## config.mk

```make
export PLATFORM = ihp-sg13g2
export DESIGN_NAME = javk_fetch
export DESIGN_NICKNAME = d
export VERILOG_FILES = /design/src/rtl/javk_pkg.sv /design/src/rtl/javk_fetch_queue.sv /design/src/rtl/javk_fetch.sv
export SDC_FILE = /design/constraint.sdc
export NUM_CORES = 1
export LEC_CHECK = 0
export BUFFER_PORTS_ARGS = -buffer_cell sg13g2_buf_2
export CELL_PAD_IN_SITES_DETAIL_PLACEMENT = 0
export CELL_PAD_IN_SITES_GLOBAL_PLACEMENT = 2
export CORE_ASPECT_RATIO = 1.5
export CORE_MARGIN = 35
export CORE_UTILIZATION = 44
export CTS_CLUSTER_SIZE = 8
export DETAILED_ROUTE_END_ITERATION = 7
export GPL_TIMING_DRIVEN = 0
export PLACE_DENSITY = 0.85
export SLEW_MARGIN = 25
export SYNTH_ARGS = -nofsm -noshare
export SYNTH_HDL_FRONTEND = slang
export SYNTH_SLANG_ARGS = --single-unit
```

## constraint.sdc

```tcl
create_clock -name clk -period 1.72 [get_ports clk]
set_input_delay 0.172 -clock clk [delete_from_list [all_inputs] [get_ports clk]]
set_output_delay 0.172 -clock clk [all_outputs]
set_load 0.02 [all_outputs]
```

## src/rtl/javk_pkg.sv

```systemverilog
// javk_pkg: shared constants and types for the JAVK CPU front end.
//   JAVK_ADDR_W / JAVK_DATA_W : address and bus data widths
//   JAVK_RESET_PC             : default fetch address after reset
//   fetch_state_e, ST_*       : fetch FSM state encoding
//   fetch_entry_t             : one prefetch-queue entry {pc, byte}
package javk_pkg;

  localparam int JAVK_ADDR_W = 16;
  localparam int JAVK_DATA_W = 8;
  localparam logic [JAVK_ADDR_W-1:0] JAVK_RESET_PC = 16'h0000;

  typedef enum logic [0:0] {
    FETCH_RUN   = 1'b0,
    FETCH_FLUSH = 1'b1
  } fetch_state_e;

  // Plain-vector state constants for code that keeps state in logic regs.
  localparam logic [0:0] ST_RUN   = 1'b0;
  localparam logic [0:0] ST_FLUSH = 1'b1;

  typedef struct packed {
    logic [JAVK_ADDR_W-1:0] pc;
    logic [JAVK_DATA_W-1:0] data;
  } fetch_entry_t;

endpackage

```

## src/rtl/javk_fetch_queue.sv

```systemverilog
// javk_fetch_queue: synchronous FIFO of {pc, byte} prefetch entries.
//   clk, rst      : clock, synchronous active-high reset
//   clr_i         : drop all entries (wins over push/pop)
//   push_i        : write push_entry_i at the tail
//   pop_i         : advance the head (caller guarantees non-empty)
//   count_o       : number of valid entries
//   head_o        : head entry, straight from the storage registers
module javk_fetch_queue
  import javk_pkg::*;
#(
  parameter int              DEPTH    = 4,
  parameter logic [15:0]     RESET_PC = JAVK_RESET_PC,
  localparam int             AW       = $clog2(DEPTH),
  localparam int             CW       = AW + 1
) (
  input  logic          clk,
  input  logic          rst,
  input  logic          clr_i,
  input  logic          push_i,
  input  logic          pop_i,
  input  fetch_entry_t  push_entry_i,
  output logic [CW-1:0] count_o,
  output fetch_entry_t  head_o
);

  fetch_entry_t   mem_q [DEPTH];
  logic [AW-1:0]  wr_ptr_q;
  logic [AW-1:0]  rd_ptr_q;
  logic [CW-1:0]  count_q;

  // Pointers are exactly AW bits wide so they wrap naturally (DEPTH is 2^n).
  always_ff @(posedge clk) begin
    if (rst) begin
      wr_ptr_q <= '0;
      rd_ptr_q <= '0;
      count_q  <= '0;
      // Entries are reset so the head reads {RESET_PC, 00} out of reset.
      for (int i = 0; i < DEPTH; i++) begin
        mem_q[i] <= '{pc: RESET_PC, data: '0};
      end
    end else if (clr_i) begin
      wr_ptr_q <= '0;
      rd_ptr_q <= '0;
      count_q  <= '0;
    end else begin
      if (push_i) begin
        mem_q[wr_ptr_q] <= push_entry_i;
        wr_ptr_q        <= wr_ptr_q + 1'b1;
      end
      if (pop_i) begin
        rd_ptr_q <= rd_ptr_q + 1'b1;
      end
      case ({push_i, pop_i})
        2'b10:   count_q <= count_q + 1'b1;
        2'b01:   count_q <= count_q - 1'b1;
        default: count_q <= count_q;
      endcase
    end
  end

  // The upstream credit check makes this unreachable; catch it if it breaks.
  always_ff @(posedge clk) begin
    if (!rst && !clr_i) begin
      assert (!(push_i && !pop_i && (count_q == CW'(DEPTH))))
        else $error("javk_fetch_queue: push into full queue");
    end
  end

  assign count_o = count_q;
  assign head_o  = mem_q[rd_ptr_q];

endmodule

```

## src/rtl/javk_fetch.sv

```systemverilog
// javk_fetch: JAVK instruction fetch unit. Issues byte reads on the 8-bit
// memory bus, buffers the returned bytes and hands them to the core one at
// a time.
//   clk, rst     : clock, synchronous active-high reset
//   bus_busy     : core owns the bus; no fetch read this cycle
//   rd_en        : read strobe (combinational)
//   rd_addr      : read address (combinational, = fetch PC)
//   rd_data      : read data, one cycle after the rd_en cycle
//   redirect     : flush and restart at redirect_pc
//   redirect_pc  : new fetch address
//   out_valid    : head byte available
//   out_ready    : core takes the head byte
//   out_byte     : head byte
//   out_pc       : address of the head byte
module javk_fetch
  import javk_pkg::*;
#(
  parameter int          DEPTH    = 4,
  parameter logic [15:0] RESET_PC = JAVK_RESET_PC
) (
  input  logic        clk,
  input  logic        rst,
  input  logic        bus_busy,
  output logic        rd_en,
  output logic [15:0] rd_addr,
  input  logic [7:0]  rd_data,
  input  logic        redirect,
  input  logic [15:0] redirect_pc,
  output logic        out_valid,
  input  logic        out_ready,
  output logic [7:0]  out_byte,
  output logic [15:0] out_pc
);

  localparam int CW = $clog2(DEPTH) + 1;

  logic [0:0]    state_q, state_d;
  logic [15:0]   fetch_pc_q, fetch_pc_d;
  logic [15:0]   iss_pc_q;     // address of the read currently on the bus
  logic          inflight_q;
  logic          drop_q;
  logic [CW-1:0] count;
  logic [CW:0]   credit_used;
  logic          issue, push, pop;
  fetch_entry_t  push_entry, head;

  // Every queued byte and every outstanding read holds one slot, so the
  // queue can never be pushed while full.
  assign credit_used = {1'b0, count} + {{CW{1'b0}}, inflight_q};
  assign issue       = !rst && (state_q == ST_RUN) && !bus_busy && !redirect &&
                       (credit_used < (CW+1)'(DEPTH));

  assign rd_en   = issue;
  assign rd_addr = fetch_pc_q;

  // Redirect wins: the byte arriving in the redirect cycle is stale.
  assign push       = inflight_q && !drop_q && !redirect;
  assign push_entry = '{pc: iss_pc_q, data: rd_data};

  assign out_valid = (count != '0);
  assign pop       = out_valid && out_ready && !redirect;
  assign out_byte  = head.data;
  assign out_pc    = head.pc;

  always_comb begin
    // FLUSH lasts one cycle; a redirect (re)enters it from either state.
    state_d    = redirect ? ST_FLUSH : ST_RUN;
    fetch_pc_d = fetch_pc_q;
    if (redirect)   fetch_pc_d = redirect_pc;
    else if (issue) fetch_pc_d = fetch_pc_q + 16'd1;
  end

  always_ff @(posedge clk) begin
    if (rst) begin
      state_q    <= ST_RUN;
      fetch_pc_q <= RESET_PC;
      iss_pc_q   <= RESET_PC;
      inflight_q <= 1'b0;
      drop_q     <= 1'b0;
    end else begin
      state_q    <= state_d;
      fetch_pc_q <= fetch_pc_d;
      inflight_q <= issue;
      if (issue) iss_pc_q <= fetch_pc_q;
      // Mark a read caught by a redirect as stale; nothing is issued in the
      // redirect cycle, so the mark only ever lives for the FLUSH cycle.
      drop_q     <= redirect && inflight_q;
    end
  end

  javk_fetch_queue #(
    .DEPTH    (DEPTH),
    .RESET_PC (RESET_PC)
  ) u_queue (
    .clk          (clk),
    .rst          (rst),
    .clr_i        (redirect),
    .push_i       (push),
    .pop_i        (pop),
    .push_entry_i (push_entry),
    .count_o      (count),
    .head_o       (head)
  );

endmodule
```

==> results of run 1 <==
[cells by family after synthesis]
logic type / after synthesis / share of synthesized area
muxes: 24 / 0.0744
AOI/OAI and AO/OA: 145 / 0.122
DFF: 140 / 0.558
buffers and inverters: 60 / 0.0427
and+or+nand+nor: 265 / 0.187
other: 1 / 0.000591
xor gates and xnor gates: 13 / 0.0154
[cells in the final DEF (no fill, tap or decap), types with 6 or more instances in the layout]
cell type      instances
and4_1                 7
nand3_1               12
a21o_1                48
nor4_1                 7
nor2_1                14
nor3_1                 7
and2_1                57
buf_1                 60
mux4_1                24
buf_16                16
dfrbpq_1             138
nand2_1              131
a21oi_1               36
dlygate4sd3_1         22
buf_2                 85
inv_1                 21
tiehi                140
xnor2_1               10
buf_8                 38
nand4_1                6
buf_4                  8
o21ai_1               59
[timing repair]
action                                 4_1_cts  5_1_grt
pin swaps                                    1        2
resized for setup                            9       11
hold buffers                                22        0
setup endpoints to repair                   17       44
endpoints found under the hold margin       30        0
setup buffers                                2        1
[report_power, final]
group / total, W / switching, W / internal [W]
Sequential: 0.00449 / 0.0000320 / 0.00446
Clock: 0.00396 / 0.00118 / 0.00277
Combinational: 0.000299 / 0.000179 / 0.000120
[how the worst max path moves through the flow]
stage | start | to | cells after the start
after global placement | rst | u_queue.mem_q[3][1]$_DFFE_PP_ | 5
after CTS | flop | out_pc[13] | 4
after global routing | u_queue.count_o[2]$_SDFFE_PP0P_ | rd_en | 8
after floorplan | rd_addr[3]$_SDFFE_PP0P_ | rd_addr[9]$_SDFFE_PP0P_ | 6
after detailed placement | redirect | u_queue.mem_q[0][16]$_SDFFCE_PN0P_ | 10
final | flop | out_pc[2] | 4
[flip-flops by register name, summed over array words and instances, names as in the netlist, named ones only]
name	count
inflight_q	1
state_q	1
u_queue.wr_ptr_q	2
drop_q	1
u_queue.mem_q	96
rd_addr	16
u_queue.count_o	3
u_queue.rd_ptr_q	2
iss_pc_q	16
[final cells by class]
| cell class | count | area, um2 | area share |
|---|---|---|---|
| plain buffers | 48 | 455 | 0.0281 |
| clock buffers | 49 | 1500 | 0.0928 |
| clock inverters | 12 | 65.3 | 0.00403 |
| inverters | 10 | 59.9 | 0.00369 |
| multi-input cells | 447 | 4900 | 0.302 |
| flip-flops and latches | 140 | 6860 | 0.423 |
| tie cells | 140 | 1020 | 0.0627 |
| repair buffers | 132 | 1340 | 0.0830 |
[layer usage]
metal,vias up,share of wire,GRT usage
Metal1,2898,-,-
Metal2,2543,0.57,0.172
Metal3,103,0.41,0.0983
Metal4,2,0.020,0.00197
Metal5,-,0.00025,0
[stage by stage]
stage           util  hold WS (ns)  TNS (ns)  total power [W]
5_1_grt        0.593        0.0147         0          0.00897
3_5_place_dp   0.520         0.287     -3.12          0.00479
3_3_place_gp   0.510         0.281         0          0.00477
6_report       0.593        0.0196         0          0.00875
4_1_cts        0.591       0.00477         0          0.00879
2_1_floorplan      -         0.268         0          0.00466
[Yosys cell counts (2+ instances only)]
library cell  instances
nand2_1             131
mux4_1               24
nand2b_1              2
xor2_1                3
and2_1               57
nor2_1               14
a21oi_1              36
nand4_1               6
buf_1                30
and3_1                5
o21ai_1              59
nor3_2                2
nand3_1              12
nor4_1                7
buf_2                13
and4_1                7
or2_1                 5
inv_1                 9
xnor2_1              10
a21o_1               48
nand3b_1              3
buf_8                 3
or4_1                 2
nor4_2                3
nor3_1                7
dfrbpq_1            140
buf_4                 4
[worst register-to-register path: stages, from the launching register on]
cell	delay, ns
dfrbpq_1	0.22
nand3b_1	0.07
buf_1	0.12
nor2_1	0.07
a21oi_1	0.31
buf_1	0.21
buf_1	0.24
a21o_1	0.17
==> flow_summary.ini, run 1 <==
[setup_path]
max_stage_delay_ns = 0.29
worst_setup_path_end_kind = output pin
crit_top_cell = buf_2
ff2ff_setup_slack_ns = 0.19
crit_type = flop to output pin
r2r-end = u_queue.mem_q[3][23]$_DFFE_PP_
path_buf_inv = 3
crit_family = buffers and inverters
cp-start-kind = flop
cp_data_arrival_time_ns = 1.44
cp_slowest_cell = mux4_1
cp_cell_sequence = buf_2 > buf_2 > mux4_1 > buf_2
path_max_fanout = 8
cp.required_ns = 1.55
r2r_start = u_queue.wr_ptr_q[0]$_SDFFE_PP0P_
reg2reg_depth = 7

[die]
die_x_um = 206
start_util = 0.450
die_area_um2 = 56700
core_um2 = 27300
tap_cells = 0
io_pins = 71
fp-row-count = 53
die_y_um = 275

[min_path]
hold_class = input pin to flop
hold_end = rd_addr[7]$_SDFFE_PP0P_
whs_path_depth = 3
hp-start = redirect_pc[7]

[place]
detailed_place.area_um2 = 14200
portBuffers = 68
post-dp-hpwl_mm = 21.8
dp_cells = 894
place_congestion = 0.517
pre_cts_slack_ns = -0.204

[outcome]
status = finished with violations
violations = max-fanout violations

[drt]
drt_iter0_drc = 302
wl_metal4_um = 556
routedWlPerCell_um = 28.4
drt_first_pass_iters = 4
wl_metal2_mm = 15.7
ant_nets = 0
drt-vias-per-instance = 5.67
post-route-drc-count = 0
wl_mm = 27.8
num_vias = 5546
dr_wl_metal3_mm = 11.5

[flow_run]
cap_violations = 0

[synthesis]
netlist_instances = 648
synth_top_cell_by_area = dfrbpq_1
ys_types = 33
synth_area_leaders = dfrbpq_1, nand2_1, mux4_1, a21o_1, o21ai_1
syn_area_um2 = 12300
yosys_register_bits = 140
yosysTopAreaCellShare = 0.558
synth_seq_area_share = 0.558
avgSynthCellArea_um2 = 19.0
ys.flop_type = dfrbpq_1
yosysWarnings = 1

[cells_and_area]
drive_gt1_frac = 0.158
nets = 997
final-instance-count-excl-fill = 978
fillers = 1425
diodes = 0
area_delta_synth_final_pct = 31.9
fin_area_um2 = 16200

[clock_tree]
clk_pin_slew_ns = 0.02
clk_latency_ns = 0.37
cts_root_buf = buf_8
clock_path_buffers = 3
htreeDepth = 5
cts.sinks = 140
cts_tree = done
numCtsBuffers = 49

[global_routing]
grt_use_total = 0.0662
antenna_found_initial = 0
grt_pass1_vias = 5904
grt_first_pass_wirelength_mm = 42.5
grt-ovfl-total = 0
grt_start_max_net_pins = 17

[sta]
slew_viol_final = 0
setup_slack_ns = 0.106
tightest_slew_ns = 0.380
hold_violations = 0
finalCritPeriodShare = 0.938
drv_fanout = 1
setup_viol = 0
rsz0062_at_grt = false
fmax_mhz = 620
worst_clock_skew_ns = 0.00829
period_needed_ns = 1.61
slew_headroom = 0.849

[pwr]
irDropWorstVdd_mv = 8.03
p_leak_nw = 798
power_density_nw_per_um2 = 540
Note: power is estimated with default switching activity, not from simulation.
==> inputs of run 2 (changes only) <==
- ABC_AREA: default -> 1
- CORE_UTILIZATION: 44 -> 42
==> flow_summary.ini, run 2 <==
[outcome]
status = finished with violations
violations = max-fanout violations

[global_routing]
use_metal2 = 0.177
grtUsagemetal4 = 0
grt_first_pass_wirelength_mm = 43.3
grt_pass1_vias = 5968
grt_use_total = 0.0676
antenna_found_initial = 0
grt-ovfl-total = 0
busiest_layer = Metal2
grt_start_max_net_pins = 17
use_metal3 = 0.101

[pwr]
p_switching_w = 0.00141
comb_power_share = 0.033
pwr-share-clk = 0.454
p_leak_nw = 812
irDropWorstVdd_mv = 8.98
p_sw_frac = 0.161
p_int_w = 0.00734
seqPwrFrac = 0.514
power_density_nw_per_um2 = 557

[clock_tree]
clock_path_buffers = 3
numCtsBuffers = 49
clk_pin_slew_ns = 0.03
htreeDepth = 5
cts_root_buf = buf_8
cts.sinks = 140
clk_latency_ns = 0.37
cts_tree = done

[cells_and_area]
post-route-util = 0.572
area_delta_synth_final_pct = 31.9
largest_reg_flops = 96
top_register = u_queue.mem_q
nets = 1079
diodes = 0
most-common-layout-cells = tiehi, nand2_1, dfrbpq_1
fin_area_um2 = 15700
drive_gt1_frac = 0.163
mostFrequentLayoutCell = tiehi

[sta]
setup_slack_ns = 0.0510
finalCritPeriodShare = 0.970
tightest_slew_ns = 0.241
rsz0062_at_grt = true
hold_violations = 0
slew_headroom = 0.904
fmax_mhz = 599
setup_viol = 0
slew_viol_final = 0
period_needed_ns = 1.67
holdWs_ns = 0.0263
drv_fanout = 1
worst_clock_skew_ns = 0.00957

[setup_path]
path_max_fanout = 5
cp.required_ns = 1.96
ff2ff_setup_slack_ns = 0.05
worst_setup_path_end_kind = flop
crit_type = flop to flop
cp_data_arrival_time_ns = 1.90
cp-start-kind = flop
r2r_start = rd_addr[0]$_SDFFE_PP0P_
r2r-end = rd_addr[13]$_SDFFE_PP0P_
reg2reg_depth = 12

[die]
die_area_um2 = 57300
die_x_um = 208
tap_cells = 0
core_um2 = 27500
start_util = 0.433
die_y_um = 276
io_pins = 71
fp-row-count = 53

[drt]
drt_iter0_drc = 414
wl_mm = 29.0
ant_nets = 0
num_vias = 5892
routedWlPerCell_um = 27.3
post-route-drc-count = 0
drt_first_pass_iters = 4
drt-vias-per-instance = 5.56

[place]
detailed_place.area_um2 = 13800
place_congestion = 0.518
post-dp-hpwl_mm = 22.4
pre_cts_slack_ns = -0.432
portBuffers = 69

[min_path]
whs_path_depth = 3
hold_class = input pin to flop
hold_end = u_queue.mem_q[2][6]$_SDFFCE_PN0P_
hp-start = rd_data[6]

[synthesis]
yosysWarnings = 1
ys.flop_type = dfrbpq_1
synth_top_cell_by_area = dfrbpq_1
yosysTopAreaCellShare = 0.575
avgSynthCellArea_um2 = 16.2
ys_types = 26
synth_seq_area_share = 0.575
netlist_instances = 735
yosys_register_bits = 140
yosys-top-cells-count = dfrbpq_1, nand2_1, o21ai_1, a21oi_1, inv_1
syn_area_um2 = 11900
synth_area_leaders = dfrbpq_1, nand2_1, o21ai_1, a21oi_1, mux2_1

[flow_run]
cap_violations = 0
-- run 2: metal layers --
metal / share of wire / wire length [um] / vias up
Metal5: 0.00010 / 3 / -
Metal4: 0.028 / 819 / 2
Metal3: 0.42 / 12000 / 121
Metal2: 0.56 / 16100 / 2703
Metal1: - / - / 3066
-- run 2: power by group through the flow --
stage / Clock [W] / Sequential, W / Combinational, W
2_1_floorplan: 0 / 0.00454 / 0.000150
3_3_place_gp: 0 / 0.00453 / 0.000251
3_5_place_dp: 0 / 0.00453 / 0.000271
4_1_cts: 0.00400 / 0.00449 / 0.000276
5_1_grt: 0.00417 / 0.00450 / 0.000320
6_report: 0.00397 / 0.00450 / 0.000285
-- run 2: layout make-up --
| class | instances | area, um2 |
|---|---|---|
| Buffer | 43 | 332 |
| Tie cell | 140 | 1020 |
| Clock inverter | 12 | 65.3 |
| Fill cell | 1571 | 11800 |
| Sequential cell | 140 | 6870 |
| Clock buffer | 49 | 1500 |
| Inverter | 79 | 441 |
| Timing Repair Buffer | 127 | 1170 |
| Multi-Input combinational cell | 470 | 4330 |
-- run 2: how the worst max path moves through the flow --
stage | startpoint | to | slack (ns) | cells past startpoint
3_5_place_dp | redirect | u_queue.mem_q[3][2]$_DFFE_PP_ | -0.43 | 12
2_1_floorplan | rd_addr[1]$_SDFFE_PP0P_ | rd_addr[15]$_SDFFE_PP0P_ | 0.24 | 10
6_report | rd_addr[0]$_SDFFE_PP0P_ | rd_addr[13]$_SDFFE_PP0P_ | 0.05 | 12
3_3_place_gp | redirect | u_queue.mem_q[2][10]$_SDFFCE_PN0P_ | -0.18 | 10
5_1_grt | rd_addr[1]$_SDFFE_PP0P_ | rd_addr[13]$_SDFFE_PP0P_ | -0.09 | 12
4_1_cts | flop | out_pc[3] | 0.03 | 7
-- run 2: stage by stage --
step                      std cells  setup TNS [ns]  total power [W]
after detailed placement        983          -24.42          0.00480
after global placement          943           -7.99          0.00478
final                          1060               0          0.00875
after global routing           1060          -0.771          0.00898
after CTS                      1046               0          0.00877
after floorplan                 874               0          0.00469
-- run 2: logic make-up after synthesis --
group	Yosys count	share of synthesized area
other	1	0.000609
multiplexers	25	0.0381
flip-flops	140	0.575
AND/OR/NAND/NOR	230	0.150
AO/OA/AOI/OAI	212	0.168
XOR/XNOR	3	0.00365
buffers and inverters	124	0.0644
-- run 2: timing repair --
item,CTS,global route
pin swaps,4,9
endpoints found under the setup margin,71,70
endpoints found under the hold margin,2,0
resized for setup,32,22
setup buffers,2,14
hold buffers,2,0
-- run 2: worst max-delay path, cell delays in order (launching register included) --
cell and delay, ns:
dfrbpq_2 0.20, nand2_2 0.08, nor3_2 0.15, nand4_1 0.12, buf_2 0.12, nor3_2 0.15, nand3_1 0.17, nor3_2 0.19
buf_1 0.12, inv_2 0.03, nand2b_1 0.04, nand3_1 0.08, a21oi_1 0.09
==> inputs of run 3 (changes only) <==
- CELL_PAD_IN_SITES_DETAIL_PLACEMENT: 0 -> 1
- CELL_PAD_IN_SITES_GLOBAL_PLACEMENT: 2 -> 1
- CORE_UTILIZATION: 42 -> 44
- PLACE_DENSITY: 0.85 -> 0.75
- RECOVER_POWER: default -> 25
- SLEW_MARGIN: 25 -> 20
==> flow_summary.ini, run 3 (same netlist as run 2, synthesis figures left out) <==
[outcome]
status = finished with violations
violations = max-fanout violations

[clock_tree]
cts_root_buf = buf_8
clk_latency_ns = 0.37
clk_pin_slew_ns = 0.02
cts.sinks = 140
cts_tree = done
numCtsBuffers = 49
clock_path_buffers = 3
htreeDepth = 5

[drt]
ant_nets = 0
post-route-drc-count = 0
wl_mm = 30.9
drt_first_pass_iters = 4
drt_iter0_drc = 377
routedWlPerCell_um = 29.5
num_vias = 6023
drt-vias-per-instance = 5.75

[pwr]
pwr-share-clk = 0.454
p_switching_w = 0.00141
p_sw_frac = 0.162
power_density_nw_per_um2 = 562
p_leak_nw = 649
comb_power_share = 0.032
power.total_w = 0.00875
seqPwrFrac = 0.514
irDropWorstVdd_mv = 8.48
p_int_w = 0.00733

[sta]
slew_headroom = 0.866
tightest_slew_ns = 0.335
hold_violations = 0
holdWs_ns = 0.0259
finalCritPeriodShare = 0.977
setup_viol = 0
fmax_mhz = 595
slew_viol_final = 0
worst_clock_skew_ns = 0.00818
period_needed_ns = 1.68
drv_fanout = 1

[cells_and_area]
fillers = 1801
final-instance-count-excl-fill = 1048
most-common-layout-cells = tiehi, nand2_1, dfrbpq_1
mostFrequentLayoutCell = tiehi
multi_input_comb_area_um2 = 4320
area_delta_synth_final_pct = 30.7
top_register = u_queue.mem_q
drive_gt1_frac = 0.140
nets = 1067
seqCellArea_um2 = 6870
diodes = 0
largest_reg_flops = 96

[global_routing]
grt_start_max_net_pins = 17
grt_use_total = 0.0743
antenna_found_initial = 0
grt-ovfl-total = 0
grt_pass1_vias = 6316
grt_first_pass_wirelength_mm = 46.7

[setup_path]
worst_setup_path_end_kind = flop
crit_top_cell = nor3_2
crit_type = flop to flop
cp_data_arrival_time_ns = 1.93
crit_family = simple AND/OR/NAND/NOR gates
cp-start-kind = flop
cp_cell_sequence = nand2_2 > nor3_2 > nand4_1 > buf_2 > nor3_2 > nand3_1 > nor3_2 > nand3_1 > nand2_1 > nor2b_2 > nor2_1
path_max_fanout = 5
cp_slowest_cell = nor3_2
cp.required_ns = 1.96
path_buf_inv = 1
max_stage_delay_ns = 0.23

[flow_run]
cap_violations = 0

[die]
fp-row-count = 52
die_y_um = 272
tap_cells = 0
die_x_um = 204
io_pins = 71
die_area_um2 = 55500
core_um2 = 26300
start_util = 0.453

[min_path]
hold_class = input pin to flop

[place]
place_congestion = 0.516
dp_cells = 983
post-dp-hpwl_mm = 23.9
portBuffers = 69
## run 3: changes by cell type in the layout (fill, tap and decap cells not counted), moves of 2 or more
cell    previous run  this run
inv_2              6         4
nor2_1            44        47
buf_2             92        73
nor2_2             5         2
buf_1             69        78
inv_1             85        87
## run 3: worst paths after layout
path	depth (start not counted)	startpoint	endpoint	slack (ns)
max reg2reg	11	rd_addr[1]$_SDFFE_PP0P_	rd_addr[15]$_SDFFE_PP0P_	0.04
min reg2reg	2	u_queue.mem_q[1][16]$_SDFFCE_PN0P_	u_queue.mem_q[1][16]$_SDFFCE_PN0P_	0.29
min	3	rd_data[0]	u_queue.mem_q[2][0]$_SDFFCE_PN0P_	0.03
max	11	rd_addr[1]$_SDFFE_PP0P_	rd_addr[15]$_SDFFE_PP0P_	0.04
## run 3: repair_timing
action / in CTS / in global routing
endpoints found under the hold margin: 1 / 0
hold buffers: 1 / 0
pin swaps: 4 / 4
gates resized for setup: 28 / 16
setup buffers: 2 / 3
endpoints found under the setup margin: 71 / 75
## run 3: stage by stage
step,utilization,instance area [um2],worst slack (ns),TNS [ns]
4_1_cts,0.590,15500,0.00137,0
2_1_floorplan,-,12900,0.242,0
5_1_grt,0.592,15600,-0.00979,-0.0101
3_3_place_gp,0.515,13600,-0.168,-7.22
3_5_place_dp,0.526,13800,-0.429,-25.00
6_report,0.592,15600,0.0393,0
## run 3: worst reg2reg max path: cells and delay by family (launching register included)
family | cells | stage delay [ns]
flip-flops | 1 | 0.22
AND/OR/NAND/NOR | 10 | 1.22
buffers and inverters | 1 | 0.12
## run 3: cell type report
cell class	instances	area share
plain buffers	43	0.0211
repair buffers	115	0.0668
clock inverters	12	0.00419
multi-input cells	470	0.277
flip-flops and latches	140	0.441
inverters	79	0.0281
tie cells	140	0.0652
clock buffers	49	0.0966
## run 3: per-layer routing
metal | up-vias | routed length, um | GRT usage
Metal1 | 3047 | - | -
Metal2 | 2844 | 17700 | 0.202
Metal3 | 130 | 12100 | 0.102
Metal4 | 2 | 1080 | 0.00425
Metal5 | - | 6 | 0
## run 3: power groups by stage
stage	logic, W	clock network [W]	registers, W
5_1_grt	0.000311	0.00417	0.00450
3_5_place_dp	0.000271	0	0.00453
3_3_place_gp	0.000248	0	0.00453
2_1_floorplan	0.000150	0	0.00454
6_report	0.000279	0.00397	0.00450
4_1_cts	0.000275	0.00400	0.00450
